==> src/rtl/fetch_pkg.sv <==
// Shared fetch-stage definitions: default widths, the reset fetch address,
// the {inst, pc} entry record used by the prefetch queue and the instruction
// register, and a counter-width helper.
package fetch_pkg;

  localparam int FETCH_INST_W = 67;
  localparam int FETCH_ADDR_W = 32;
  localparam logic [FETCH_ADDR_W-1:0] FETCH_RESET_PC = '0;

  typedef struct packed {
    logic [FETCH_INST_W-1:0] inst;
    logic [FETCH_ADDR_W-1:0] pc;
  } fetch_entry_t;

  // Occupancy counters must hold the value DEPTH itself, hence the extra bit.
  function automatic int fetch_cnt_w(input int depth);
    return $clog2(depth) + 1;
  endfunction

endpackage

==> src/rtl/fetch_sync_fifo.sv <==
// Single-clock in-order FIFO with push, pop, synchronous clear and an
// occupancy count. DEPTH must be a power of two (>= 2) so the pointers wrap
// naturally. A pop and a push on the last free slot may share a cycle.
module fetch_sync_fifo
  import fetch_pkg::*;
#(
  parameter int WIDTH = 8,
  parameter int DEPTH = 4,
  localparam int PTR_W = $clog2(DEPTH),
  localparam int CNT_W = fetch_cnt_w(DEPTH)
) (
  input  logic             clk,
  input  logic             rst,
  input  logic             clear,
  input  logic             push,
  input  logic [WIDTH-1:0] push_data,
  input  logic             pop,
  output logic [WIDTH-1:0] head,
  output logic [CNT_W-1:0] count
);

  logic [WIDTH-1:0] mem [DEPTH];
  logic [PTR_W-1:0] wr_ptr;
  logic [PTR_W-1:0] rd_ptr;
  logic             pop_ok;
  logic             push_ok;

  assign pop_ok  = pop && (count != '0);
  assign push_ok = push && ((count != CNT_W'(DEPTH)) || pop_ok);
  assign head    = mem[rd_ptr];

  // Pointer and occupancy tracking; clear empties the queue in one cycle
  always_ff @(posedge clk or posedge rst) begin
    if (rst) begin
      wr_ptr <= '0;
      rd_ptr <= '0;
      count  <= '0;
    end else if (clear) begin
      wr_ptr <= '0;
      rd_ptr <= '0;
      count  <= '0;
    end else begin
      if (push_ok) wr_ptr <= wr_ptr + 1'b1;
      if (pop_ok)  rd_ptr <= rd_ptr + 1'b1;
      count <= count + CNT_W'(push_ok) - CNT_W'(pop_ok);
    end
  end

  // Entry storage carries no reset; only the occupancy count qualifies it
  always_ff @(posedge clk) begin
    if (push_ok) mem[wr_ptr] <= push_data;
  end

endmodule

==> src/rtl/fetch_prefetch_queue.sv <==
// Fetch-stage prefetch queue. Issues sequential fetch addresses under a
// credit scheme (buffered + in-flight never exceeds DEPTH), buffers returned
// instruction words with their addresses and presents the head entry to the
// instruction register. A redirect flushes everything buffered and marks all
// in-flight responses for discard.
// Optional build macro FETCH_PERF_CNT_EN adds bubble_cnt and flush_cnt.
module fetch_prefetch_queue
  import fetch_pkg::*;
#(
  parameter int                INST_W   = FETCH_INST_W,
  parameter int                ADDR_W   = FETCH_ADDR_W,
  parameter int                DEPTH    = 4,
  parameter int                PC_STEP  = 1,
  parameter logic [ADDR_W-1:0] RESET_PC = FETCH_RESET_PC
) (
  input  logic              clk,
  input  logic              rst,
  output logic              mem_req,
  output logic [ADDR_W-1:0] mem_addr,
  input  logic              mem_gnt,
  input  logic              mem_rvalid,
  input  logic [INST_W-1:0] mem_rdata,
  input  logic              redirect,
  input  logic [ADDR_W-1:0] redirect_pc,
  output logic              ir_wr,
  output logic [INST_W-1:0] ir_inst,
  output logic [ADDR_W-1:0] ir_pc,
  input  logic              ir_take
`ifdef FETCH_PERF_CNT_EN
  ,
  output logic [31:0]       bubble_cnt,
  output logic [15:0]       flush_cnt
`endif
);

  localparam int CNT_W = fetch_cnt_w(DEPTH);
  localparam int ENT_W = INST_W + ADDR_W;

  logic [ADDR_W-1:0] fetch_pc;
  logic [CNT_W-1:0]  outstanding;
  logic [CNT_W-1:0]  outstanding_nxt;
  logic [CNT_W-1:0]  discard;
  logic [CNT_W-1:0]  inst_count;
  logic [CNT_W-1:0]  addr_count;
  logic [CNT_W:0]    credit_used;
  logic [ADDR_W-1:0] resp_pc;
  logic [ENT_W-1:0]  head_entry;
  logic              xfer;
  logic              resp_live;
  logic              resp_keep;
  logic              resp_drop;

  // A response with nothing outstanding is a protocol violation and is ignored.
  assign resp_live = mem_rvalid && (outstanding != '0);
  assign resp_keep = resp_live && (discard == '0);
  assign resp_drop = resp_live && (discard != '0);

  assign credit_used = {1'b0, inst_count} + {1'b0, outstanding};
  assign mem_req     = !rst && !redirect && (credit_used < (CNT_W+1)'(DEPTH));
  assign mem_addr    = fetch_pc;
  assign xfer        = mem_req && mem_gnt;

  assign outstanding_nxt = outstanding + CNT_W'(xfer) - CNT_W'(resp_live);

  // Addresses of requests still awaiting a kept response, in issue order.
  fetch_sync_fifo #(
    .WIDTH (ADDR_W),
    .DEPTH (DEPTH)
  ) u_addr_q (
    .clk       (clk),
    .rst       (rst),
    .clear     (redirect),
    .push      (xfer),
    .push_data (fetch_pc),
    .pop       (resp_keep),
    .head      (resp_pc),
    .count     (addr_count)
  );

  // Returned instruction words paired with their fetch address.
  fetch_sync_fifo #(
    .WIDTH (ENT_W),
    .DEPTH (DEPTH)
  ) u_inst_q (
    .clk       (clk),
    .rst       (rst),
    .clear     (redirect),
    .push      (resp_keep && !redirect),
    .push_data ({mem_rdata, resp_pc}),
    .pop       (ir_take && ir_wr && !redirect),
    .head      (head_entry),
    .count     (inst_count)
  );

  assign ir_wr   = (inst_count != '0);
  assign ir_inst = ir_wr ? head_entry[ENT_W-1:ADDR_W] : '0;
  assign ir_pc   = ir_wr ? head_entry[ADDR_W-1:0]     : '0;

  // Fetch address, in-flight credit and discard bookkeeping. A redirect marks
  // every request still in flight after this cycle as stale; a response that
  // lands in the redirect cycle itself is dropped along with the flush.
  always_ff @(posedge clk or posedge rst) begin
    if (rst) begin
      fetch_pc    <= RESET_PC;
      outstanding <= '0;
      discard     <= '0;
    end else begin
      outstanding <= outstanding_nxt;
      if (redirect) begin
        fetch_pc <= redirect_pc;
        discard  <= outstanding_nxt;
      end else begin
        if (xfer)      fetch_pc <= fetch_pc + ADDR_W'(PC_STEP);
        if (resp_drop) discard  <= discard - 1'b1;
      end
    end
  end

`ifdef FETCH_PERF_CNT_EN
  function automatic logic [31:0] sat_inc32(input logic [31:0] v);
    return (v == '1) ? v : v + 32'd1;
  endfunction

  function automatic logic [15:0] sat_inc16(input logic [15:0] v);
    return (v == '1) ? v : v + 16'd1;
  endfunction

  // Saturating counts of empty-head cycles and accepted redirects
  always_ff @(posedge clk or posedge rst) begin
    if (rst) begin
      bubble_cnt <= '0;
      flush_cnt  <= '0;
    end else begin
      if (!ir_wr)   bubble_cnt <= sat_inc32(bubble_cnt);
      if (redirect) flush_cnt  <= sat_inc16(flush_cnt);
    end
  end
`endif

`ifndef SYNTHESIS
  a_no_orphan_rvalid: assert property (@(posedge clk) disable iff (rst)
    !(mem_rvalid && (outstanding == '0)));
  a_addr_q_tracks_kept: assert property (@(posedge clk) disable iff (rst)
    addr_count == (outstanding - discard));
`endif

endmodule

==> config.mk <==
export PLATFORM = ihp-sg13g2
export DESIGN_NAME = fetch_prefetch_queue
export DESIGN_NICKNAME = d
export VERILOG_FILES = /design/src/rtl/fetch_pkg.sv /design/src/rtl/fetch_sync_fifo.sv /design/src/rtl/fetch_prefetch_queue.sv
export SDC_FILE = /design/constraint.sdc
export NUM_CORES = 1
export LEC_CHECK = 0
export BUFFER_PORTS_ARGS = -buffer_cell sg13g2_buf_2
export CELL_PAD_IN_SITES_DETAIL_PLACEMENT = 1
export CELL_PAD_IN_SITES_GLOBAL_PLACEMENT = 1
export CORE_MARGIN = 35
export CORE_UTILIZATION = 46
export CTS_BUF_LIST = sg13g2_buf_4 sg13g2_buf_8 sg13g2_buf_16
export DETAILED_ROUTE_END_ITERATION = 8
export HOLD_SLACK_MARGIN = 0.15
export PLACE_DENSITY = 0.88
export SLEW_MARGIN = 20
export SYNTH_ARGS = -nofsm -noshare
export SYNTH_HDL_FRONTEND = slang
export SYNTH_HIERARCHICAL = 1
export SYNTH_SLANG_ARGS = --single-unit
==> constraint.sdc <==
create_clock -name clk -period 1.8 [get_ports clk]
set_input_delay 0.18 -clock clk [delete_from_list [all_inputs] [get_ports clk]]
set_output_delay 0.18 -clock clk [all_outputs]
set_load 0.03 [all_outputs]
==> summary.txt, run 1 <==
Outcome
  • Status: finished, violations left
  • Violated checks: max-fanout violations

Floorplanning
  • Well tap count: 0
  • CORE AREA: about 100,000 µm²
  • Effective utilization at floorplan: 46.76%
  • I/O pins: roughly 240
  • Cell row count: 85
  • Die boundary height: 396.5 µm
  • Chip width: 396.5 µm
  • Area enclosed by the die boundary: around 160,000 µm²

Power and ir drop
  • Static Leakage: between 2 and 3 µW
  • Relative contribution of combinational cells to total power: a little over an eighth
  • Sequential Power Share: roughly 56%
  • Switching part of the total power: between 10% and 20%
  • Power per cell area: 625.6 nW/µm²
  • NetSw: a little under 7000 µW
  • Cell-internal power: between 30,000 and 40,000 µW
  • Largest vdd supply drop: between 10,000 and 15,000 µV
  • Clk pwr share: a little under a third

Critical path
  • Critical path startpoint category: flop
  • Arrival time worst endpoint: about 2000 ps
  • Cell breakdown of the critical path: buf_2 > or4_1 > a221oi_1 > buf_2 > nand2_2 > inv_4 > and2_1 > o21ai_1 > nor2_2 > buf_4 > buf_8 > mux2_1
  • Delay contributed by the slowest stage of the critical path: between 200 and 250 ps
  • Crit path required time: roughly 2000 ps
  • Buffer and inverter count on the worst path: 5
  • CP max FO: 8
  • Crit path kind: reg2reg
  • Critical Path Most Common Cell: buf_2
  • Critical path capture point type: flop
  • Slowest cell on the critical path: or4_1
  • CP top delay family: buffers and inverters

Clock network
  • Number of levels the H-tree was split into: 4
  • Clock Pin Slew Worst Setup and Hold Paths: approximately 20 ps
  • Library cell used as clock root buffer: buf_16
  • Clk buf depth: 3
  • Clock tree from TritonCTS: done
  • Clk Latency, worst-skew pair: 340 ps
  • Clock buffers created by TritonCTS: a little under 90
  • Sink count of the clock tree: ~580

Detailed routing
  • ANT nets after route: 0
  • Total length of routed wires: around 110 mm
  • Detail-routed via count per cell: 6.089
  • First-pass detailed-route iteration total: 4
  • DR WL Metal4: 1.705 mm
  • Final routed DRC violation total: 0
  • Metal2 wire length: roughly 62 mm
  • Total Metal3 wirelength after detailed routing: between 40 and 50 mm
  • Detailed-route wire length per cell: 37.49 µm
  • Number of DRC markers in iteration 0: 768
  • Via count: 17,468

Finish
  • Total non-filler cell area in the finished layout: between 60,000 and 70,000 µm²
  • NumNets Final: 2,968
  • Highest-count cells in the layout ignoring fill and taps: dfrbpq_1, tiehi, mux2_1
  • Area used by sequential logic in the layout: 28,220 µm²
  • Area of combinational cells with multiple inputs: about 19,000 µm²
  • Most common cell after layout, fill and taps aside: dfrbpq_1
  • Fraction of layout cells with a size suffix above 1: 18.16%
  • Ant. Diodes: 0
  • Area overhead of the layout relative to synthesis: 26.77%
  • Fin util: 59.28%
  • Count of fill cells added during filler insertion: approximately 5,800

Timing
  • Clock Skew: 12.86 ps
  • Pins over their fanout limit: 1
  • Period utilization: between 90% and 100%
  • Total count of max-transition violations in the final report: 0
  • Fmax: 574.4 MHz
  • Period minus WS final: around 1700 ps
  • Slew at the pin closest to its max-slew limit: 318.9 ps
  • Endpoints failing setup: 0
  • Endpoints failing hold: 0
  • Max-slew headroom at the worst pin: slightly below 90%

Synthesis
  • Primary FF master, synth: dfrbpq_1
  • Post-synth design cell area: between 40,000 and 50,000 µm²
  • Syn Area/Cell: between 20 and 30 µm²
  • Library cells used by synthesis: 40
  • Synth warn: 5
  • Sequential share of the synthesized area: a little under three fifths
  • Synthesis-stage register bit count: between 500 and 600
  • Synth Instances: ~1,800

GRT
  • Aggregate global routing overflow: 0
  • Pin count of the biggest net entering global routing: 17
  • Wire length of the first global-routing pass: roughly 160 mm
  • Number of antenna violations at the first check in global routing: 0
  • Global routing usage summed across all routing layers: about 8.7%
  • Vias in the first global route: between 15,000 and 20,000

Placement
  • RePlAce Congestion: ~0.55
  • Count of input and output buffers: between 200 and 250
  • Dpl hpwl: roughly 76 mm
  • Cell area after placement: about 56,000 µm²

Flow run
  • Number of max-cap violations: 0

Hold path
  • Hold WC Path Type: in2reg
==> layout make-up <==
type	instances	area share [%]
multi-input combinational	1056	29.90
timing repair buffer	592	11.29
inverter	24	0.2189
sequential	576	45.40
tie	524	6.117
clock buffer	97	7.077
==> power by group through the flow <==
stage                     registers [µW]  clock network (µW)  logic (µW)
after global routing               22200               12300        5510
after detailed placement           22000                   0        4810
final                              22000               11800        5140
after floorplan                    21700                   0        3750
after global placement             21900                   0        4650
after CTS                          22000               11800        5070
==> per-stage QoR <==
| step | power [µW] | setup slack (ps) | hold slack [ps] | TNS, ps | std cells |
|---|---|---|---|---|---|
| final | 38890 | 58.97 | 220.3 | 0 | 2869 |
| after CTS | 38870 | -39.63 | 153.9 | -331.7 | 2855 |
| after detailed placement | 26860 | -220.4 | 309.2 | -3488 | 2657 |
| after floorplan | 25480 | 7.694 | 279.4 | 0 | 2312 |
| after global routing | 39980 | -18.40 | 174.7 | -31.26 | 2869 |
| after global placement | 26550 | 15.17 | 307.6 | 0 | 2656 |
==> cells in the mapped netlist, types with 2 or more instances <==
cell,n,area share (%)
a21o_1,7,0.18
a21oi_1,14,0.26
a221oi_1,2,0.059
a22oi_1,12,0.27
and2_1,8,0.15
and3_1,4,0.10
and4_1,5,0.15
buf_1,46,0.68
buf_16,10,0.92
buf_2,17,0.31
buf_4,24,0.71
buf_8,35,1.7
dfrbpq_1,576,58
inv_1,23,0.26
mux2_1,511,19
mux2_2,24,0.98
mux4_1,131,10
nand2_1,39,0.58
nand2b_1,5,0.092
nand3_1,32,0.59
nand3b_1,6,0.16
nand4_1,22,0.49
nor2_1,24,0.36
nor2_2,2,0.044
nor2b_1,117,2.2
nor3_1,9,0.17
nor3_2,5,0.17
nor4_1,3,0.067
o21ai_1,36,0.67
or2_1,3,0.055
or3_1,7,0.18
or4_1,2,0.059
tiehi,2,0.030
xnor2_1,7,0.21
xor2_1,15,0.44
==> worst paths after layout <==
kind | startpoint | end | slack (ps) | depth (start not counted)
worst min register to register | u_inst_q/mem[3][81] | u_inst_q/mem[3][81] | 320 | 1
max in group asynchronous | rst | mem_addr[0] | 970 | 5
worst min-delay path | mem_gnt | mem_addr[28] | 220 | 4
min in group asynchronous | rst | mem_addr[15] | 380 | 3
worst max register to register | outstanding[2] | u_addr_q/mem[3][19] | 60 | 12
worst max-delay path | outstanding[2] | u_addr_q/mem[3][19] | 60 | 12
==> logic make-up (layout without fill, tap and decap cells) <==
logic type	after synthesis	after routing	synth area share, %
muxes	666	666	30.06
DFF	576	576	57.54
and+or+nand+nor	297	297	5.701
buffers and inverters	156	713	4.591
AOI/OAI and AO/OA	71	71	1.431
xor gates and xnor gates	22	22	0.6511
other	2	524	0.02960
==> state kept, by name (all words and copies together) (netlist names), 3 cells and up <==
signal	flops
discard	3
mem_addr	32
outstanding	3
u_addr_q/count	3
u_addr_q/mem	128
u_inst_q/count	3
u_inst_q/mem	396
==> worst register-to-register path, stage by stage (launching register included) <==
cell and delay [ps]:
dfrbpq_1 180, buf_2 100, or4_1 210, a221oi_1 110, buf_2 140, nand2_2 70, inv_4 40, and2_1 90
o21ai_1 110, nor2_2 140, buf_4 160, buf_8 100, mux2_1 170
==> routing by layer <==
metal   GRT usage [%]  share of wire [%]
Metal4         0.1914                1.6
Metal3          13.10                 41
Metal2          22.50                 57
Metal5              0             0.0065
==> repair_timing <==
item                                   4_1_cts  5_1_grt
gates resized for setup                     15       43
endpoints found under the hold margin      304        0
pin swaps                                    0        5
setup endpoints to repair                  164      238
setup buffers                                0       14
hold buffers                               101        0
(Power assumes the default switching activity.)
==> run 2, diff against run 1 <==
CORE_UTILIZATION = 51   (was 46)
PLACE_DENSITY = 0.92   (was 0.88)
SKIP_LAST_GASP = 1   (was not set)
clock period = 1.9 ns   (was 1.8 ns; I/O delays follow)
==> run 2 against run 1 <==
  * The flow finishes with violations (max-fanout violations, negative setup slack)
  * Final cell count hardly changed
  * Critical endpoint is now u_addr_q/mem[1][23]
  * Highest routed layer is now Metal4
  * Worst hold slack better by 30 ps
  * Clock-buffer cell count stayed put
  * Clock skew is 6.7 ps higher
  * Power is 4.9% lower
  * Largest power group unchanged
  * Critical path depth is 1 higher
  * Largest cell class unchanged
==> summary.txt, run 2 (synthesis gave the netlist of run 1 again) <==
Power and ir drop
  • Largest vdd supply drop: 8888 µV
  • Power per cell area: approximately 600 nW/µm²
  • Static Leakage: 2.270 µW

Clock network
  • Clock buffers created by TritonCTS: approximately 90
  • Number of levels the H-tree was split into: 4
  • Clk Latency, worst-skew pair: between 300 and 400 ps
  • Sink count of the clock tree: between 500 and 600
  • Clock Pin Slew Worst Setup and Hold Paths: approximately 30 ps
  • Library cell used as clock root buffer: buf_16
  • Clock tree from TritonCTS: done
  • Clk buf depth: 3

Critical path
  • Cell breakdown of the critical path: buf_1 > or4_1 > a221oi_1 > buf_2 > nand2_2 > inv_4 > and2_1 > o21ai_1 > nor2_2 > buf_1 > buf_1 > buf_1 > mux2_1
  • Crit path required time: about 2100 ps
  • Critical path capture point type: flop
  • Reg2reg end: u_addr_q/mem[1][23]
  • Slowest cell on the critical path: or4_1
  • CP max FO: 4
  • Critical path startpoint category: flop
  • R2R depth: 13
  • Arrival time worst endpoint: around 2100 ps
  • Critical Path Most Common Cell: buf_1
  • Critical register-to-register path startpoint: outstanding[2]
  • Crit path kind: reg2reg
  • Setup slack on the worst flop-to-flop path: -6 ps
  • Delay contributed by the slowest stage of the critical path: 230 ps

Finish
  • Fraction of layout cells with a size suffix above 1: between 10% and 20%
  • Area overhead of the layout relative to synthesis: 26.07%
  • NumNets Final: 2,969
  • Total non-filler cell area in the finished layout: roughly 62,000 µm²
  • Largest register by flop count: u_inst_q/mem
  • Max reg flops: approximately 400
  • Ant. Diodes: 0
  • Most common cell after layout, fill and taps aside: dfrbpq_1
  • Count of fill cells added during filler insertion: slightly above 5,000
  • Highest-count cells in the layout ignoring fill and taps: dfrbpq_1, tiehi, mux2_1

Timing
  • Setup repair after global routing missed its margin: yes
  • Final WS setup: -6.496 ps
  • Endpoints failing hold: 0
  • Pins over their fanout limit: 1
  • Slew at the pin closest to its max-slew limit: approximately 440 ps
  • Max-slew headroom at the worst pin: between 80% and 90%
  • Total count of max-transition violations in the final report: 0
  • Endpoints failing setup: 4
  • Period utilization: 100.3%
  • Clock Skew: between 15 and 20 ps
  • Fmax: roughly 520 MHz
  • Worst Hold Margin: roughly 250 ps
  • Period minus WS final: roughly 1900 ps

Floorplanning
  • Area enclosed by the die boundary: around 140,000 µm²
  • Cell row count: 81
  • Well tap count: 0
  • Chip width: between 300 and 400 µm
  • I/O pins: between 200 and 250
  • CORE AREA: ~95,000 µm²
  • Effective utilization at floorplan: 51.74%
  • Die boundary height: about 380 µm

GRT
  • Metal4 layer usage reported by global route: less than 1%
  • Number of antenna violations at the first check in global routing: 0
  • Aggregate global routing overflow: 0
  • Global routing usage summed across all routing layers: about a tenth
  • Vias in the first global route: slightly below 20,000
  • Global-route layer with the greatest usage: Metal2
  • Metal3 Usage GRT: around 14%
  • Metal2 usage in global routing: a little over a quarter
  • Wire length of the first global-routing pass: between 150 and 200 mm
  • Pin count of the biggest net entering global routing: 17

Flow run
  • Number of max-cap violations: 0

Detailed routing
  • Total length of routed wires: ~120 mm
  • Detailed-route wire length per cell: about 41 µm
  • Number of DRC markers in iteration 0: between 1,000 and 1,500
  • Detail-routed via count per cell: 6.317
  • First-pass detailed-route iteration total: 4
  • Via count: 18,131
  • ANT nets after route: 0
  • Final routed DRC violation total: 0

Placement
  • Count of input and output buffers: approximately 240
  • Dpl hpwl: between 70 and 80 mm
  • Cell area after placement: between 50,000 and 60,000 µm²
  • RePlAce Congestion: around 0.55

Outcome
  • Violated checks: max-fanout violations, negative setup slack
  • Status: finished, violations left

Hold path
  • Hold WC Path Type: in2async
-- run 2: final cells by class --
class                   count  area, µm²  area share, %
inverters                  24      136.1         0.2201
clock buffers              97       4400          7.116
flip-flops and latches    576      28220          45.64
tie cells                 524       3803          6.151
repair buffers            593       6677          10.80
multi-input cells        1056      18590          30.07
-- run 2: what timing repair did --
action,4_1_cts,5_1_grt
pin swaps,1,10
hold endpoints to repair,301,0
setup buffers,3,15
gates resized for setup,22,54
hold buffers,100,0
setup endpoints to repair,105,532
-- run 2: metrics by stage --
stage | util, % | worst slack (ps) | TNS [ps] | total power (µW) | instances
finish | 65.22 | -6.496 | -12.29 | 37000 | 2870
global route | 65.22 | -92.89 | -4096 | 37960 | 2870
CTS | 64.83 | -1.399 | -1.399 | 36790 | 2856
detailed placement | 58.35 | -24.84 | -24.84 | 25350 | 2656
global placement | 58.35 | 68.28 | 0 | 25040 | 2656
floorplan | - | 7.601 | 0 | 24130 | 2312
-- run 2: metal layers --
metal   routed length (µm)  share of wire [%]  up-vias
Metal5                   0                  0        -
Metal4                3051                2.6        0
Metal3               45770                 39      385
Metal2               67710                 58     8938
Metal1                   -                  -     8808
-- run 2: worst max path at each step --
stage,endpoint,depth (start not counted),slack (ps),start
after floorplan,u_addr_q/mem[0][22],12,8,redirect
after global placement,u_inst_q/mem[1][26],10,70,outstanding[2]
after detailed placement,mem_addr[24],10,-20,rst
after CTS,ir_pc[23],8,-1,u_inst_q/count[2]
after global routing,u_addr_q/mem[1][26],13,-90,outstanding[2]
final,u_addr_q/mem[1][23],13,-6,outstanding[2]
-- run 2: critical path, delay by kind of cell (launching register included) --
kind / cells / cell delay [ps]
AOI/OAI and AO/OA: 2 / 230
buffers and inverters: 6 / 640
and+or+nand+nor: 4 / 550
muxes: 1 / 200
DFF: 1 / 180
-- run 2: report_power, final --
group	total [µW]	switching, µW	internal [µW]
combinational	4880	1800	3080
clock	11200	3810	7410
sequential	20900	1060	19800
total	37000	6660	30300
==> run 3, diff against run 2 <==
CELL_PAD_IN_SITES_DETAIL_PLACEMENT = 0   (was 1)
CORE_UTILIZATION = 55   (was 51)
PLACE_DENSITY = 0.95   (was 0.92)
RECOVER_POWER = 25   (was not set)
clock period = 2.37 ns   (was 1.9 ns; I/O delays follow)
==> run 3 against run 2 <==
  * Maximum frequency shrank 12%
  * Global-route usage is 1.6 points lower
  * Sequential cell count did not move
  * The run ends with max-fanout violations unresolved
==> summary.txt, run 3 (synthesis gave the netlist of run 1 again) <==
Floorplanning
  • Chip width: ~370 µm
  • Die boundary height: ~370 µm
  • CORE AREA: just under 90,000 µm²
  • Well tap count: 0
  • Area enclosed by the die boundary: about 140,000 µm²
  • Effective utilization at floorplan: 55.71%
  • Cell row count: 78
  • I/O pins: ~240

Timing
  • Period utilization: 90.94%
  • Total count of max-transition violations in the final report: 0
  • Period minus WS final: ~2200 ps
  • Clock Skew: approximately 11 ps
  • Max-slew headroom at the worst pin: between 70 and 80%
  • Total negative setup slack: 0 ps
  • Setup repair after global routing missed its margin: no
  • Fmax: 464.0 MHz
  • Pins over their fanout limit: 1
  • Slew at the pin closest to its max-slew limit: between 500 and 600 ps
  • Endpoints failing setup: 0
  • Endpoints failing hold: 0

Power and ir drop
  • NetSw: ~5000 µW
  • Switching part of the total power: between 15 and 20%
  • Sequential Power Share: approximately 57%
  • Largest vdd supply drop: around 16,000 µV
  • Cell-internal power: 24,240 µW
  • Static Leakage: between 2 and 2.5 µW
  • Power per cell area: ~480 nW/µm²
  • Relative contribution of combinational cells to total power: 12.4%
  • Clk pwr share: 30.4%

Critical path
  • Critical path startpoint category: flop
  • CP max FO: 8
  • Setup slack on the worst flop-to-flop path: ~210 ps
  • Crit path kind: reg2reg
  • R2R depth: 11
  • Critical path capture point type: flop
  • Arrival time worst endpoint: about 2400 ps
  • Critical register-to-register path startpoint: outstanding[1]
  • Crit path required time: 2580 ps
  • Reg2reg end: u_inst_q/mem[0][20]

Hold path
  • Hold path depth: 4
  • Startpoint of the tightest hold check path: redirect_pc[29]
  • Worst-case hold path end point: mem_addr[29]
  • Hold WC Path Type: in2reg

Finish
  • Largest register by flop count: u_inst_q/mem
  • Highest-count cells in the layout ignoring fill and taps: dfrbpq_1, tiehi, mux2_1
  • Most common cell after layout, fill and taps aside: dfrbpq_1
  • Area used by sequential logic in the layout: approximately 28,000 µm²
  • NumNets Final: 2,935
  • Fraction of layout cells with a size suffix above 1: between 10% and 20%
  • Count of fill cells added during filler insertion: ~3,600
  • Max reg flops: between 300 and 400
  • Ant. Diodes: 0
  • Area overhead of the layout relative to synthesis: 23.69%
  • Fin util: approximately 69%
  • Area of combinational cells with multiple inputs: around 19,000 µm²

Clock network
  • Clock Pin Slew Worst Setup and Hold Paths: ~20 ps
  • Library cell used as clock root buffer: buf_16
  • Sink count of the clock tree: roughly 580
  • Number of levels the H-tree was split into: 4
  • Clk buf depth: 3
  • Clock tree from TritonCTS: done
  • Clock buffers created by TritonCTS: just under 90
  • Clk Latency, worst-skew pair: between 300 and 400 ps
  • Setup Buffers After CTS: 0

Detailed routing
  • Total length of routed wires: a little over 90 mm
  • Via count: ~17,000
  • Detail-routed via count per cell: 5.935
  • ANT nets after route: 0
  • First-pass detailed-route iteration total: 4
  • Number of DRC markers in iteration 0: approximately 860
  • Final routed DRC violation total: 0
  • Detailed-route wire length per cell: roughly 32 µm

Placement
  • Dpl hpwl: approximately 70 mm
  • Count of input and output buffers: around 240
  • RePlAce Congestion: roughly 0.56

Flow run
  • Number of max-cap violations: 0

GRT
  • Vias in the first global route: between 15,000 and 20,000
  • Global routing usage summed across all routing layers: between 8 and 9%
  • Aggregate global routing overflow: 0
  • Pin count of the biggest net entering global routing: 17
  • Number of antenna violations at the first check in global routing: 0
  • Wire length of the first global-routing pass: ~140 mm

Outcome
  • Status: finished, violations left
  • Violated checks: max-fanout violations
-- run 3: how the worst max path moves through the flow --
stage	to	depth (start not counted)	startpoint	slack, ps
finish	u_inst_q/mem[0][20]	11	outstanding[1]	210
global route	u_inst_q/mem[1][9]	10	outstanding[1]	10
CTS	ir_inst[35]	7	u_inst_q/count[1]	60
detailed placement	u_inst_q/mem[0][4]	10	outstanding[1]	160
global placement	u_inst_q/mem[2][53]	10	outstanding[1]	310
floorplan	u_addr_q/mem[0][22]	12	redirect	430
-- run 3: final cells by class --
type                            count  share of cell area, %
Tie cell                          524                  6.269
Inverter                           24                 0.2154
Clock buffer                       97                  7.253
Timing Repair Buffer              559                  9.164
Multi-Input combinational cell   1056                  30.58
Sequential cell                   576                  46.52
-- run 3: critical path: stages (launching register included) --
cell and delay, ps:
dfrbpq_1 250, or3_1 140, nand3b_1 160, nor3_1 150, nor2b_2 170, buf_1 170, o21ai_1 170, nor3_2 190
buf_16 130, buf_2 140, buf_2 170, mux2_1 180
-- run 3: power by group through the flow --
stage          logic [µW]  registers [µW]  clock network, µW
2_1_floorplan        2840           16500                  0
3_3_place_gp         3390           16700                  0
3_5_place_dp         3480           16700                  0
4_1_cts              3620           16600               8890
5_1_grt              3870           16800               9210
6_report             3610           16700               8830
-- run 3: what timing repair did --
| action | 4_1_cts | 5_1_grt |
|---|---|---|
| hold buffers | 94 | 1 |
| endpoints found under the setup margin | 0 | 55 |
| endpoints found under the hold margin | 295 | 1 |
| gates resized for setup | 0 | 3 |
-- run 3: per-stage QoR --
stage	hold slack [ps]	power (µW)	instances	setup slack [ps]	instance area, µm²
6_report	214.6	29100	2836	214.7	60660
5_1_grt	179.1	29880	2836	13.64	60660
4_1_cts	150.6	29160	2835	62.42	60780
3_5_place_dp	309.8	20220	2644	160.4	54850
3_3_place_gp	307.6	20040	2644	306.6	54850
2_1_floorplan	298.5	19350	2312	430.6	52830
-- run 3: per-layer routing --
layer	GRT usage (%)	up-vias	share of wire (%)	routed length, µm
Metal2	21.03	7868	54	49550
Metal5	0	-	0.0044	4
Metal1	-	8722	-	-
Metal3	13.84	240	45	40920
Metal4	0.06403	2	1.6	1446
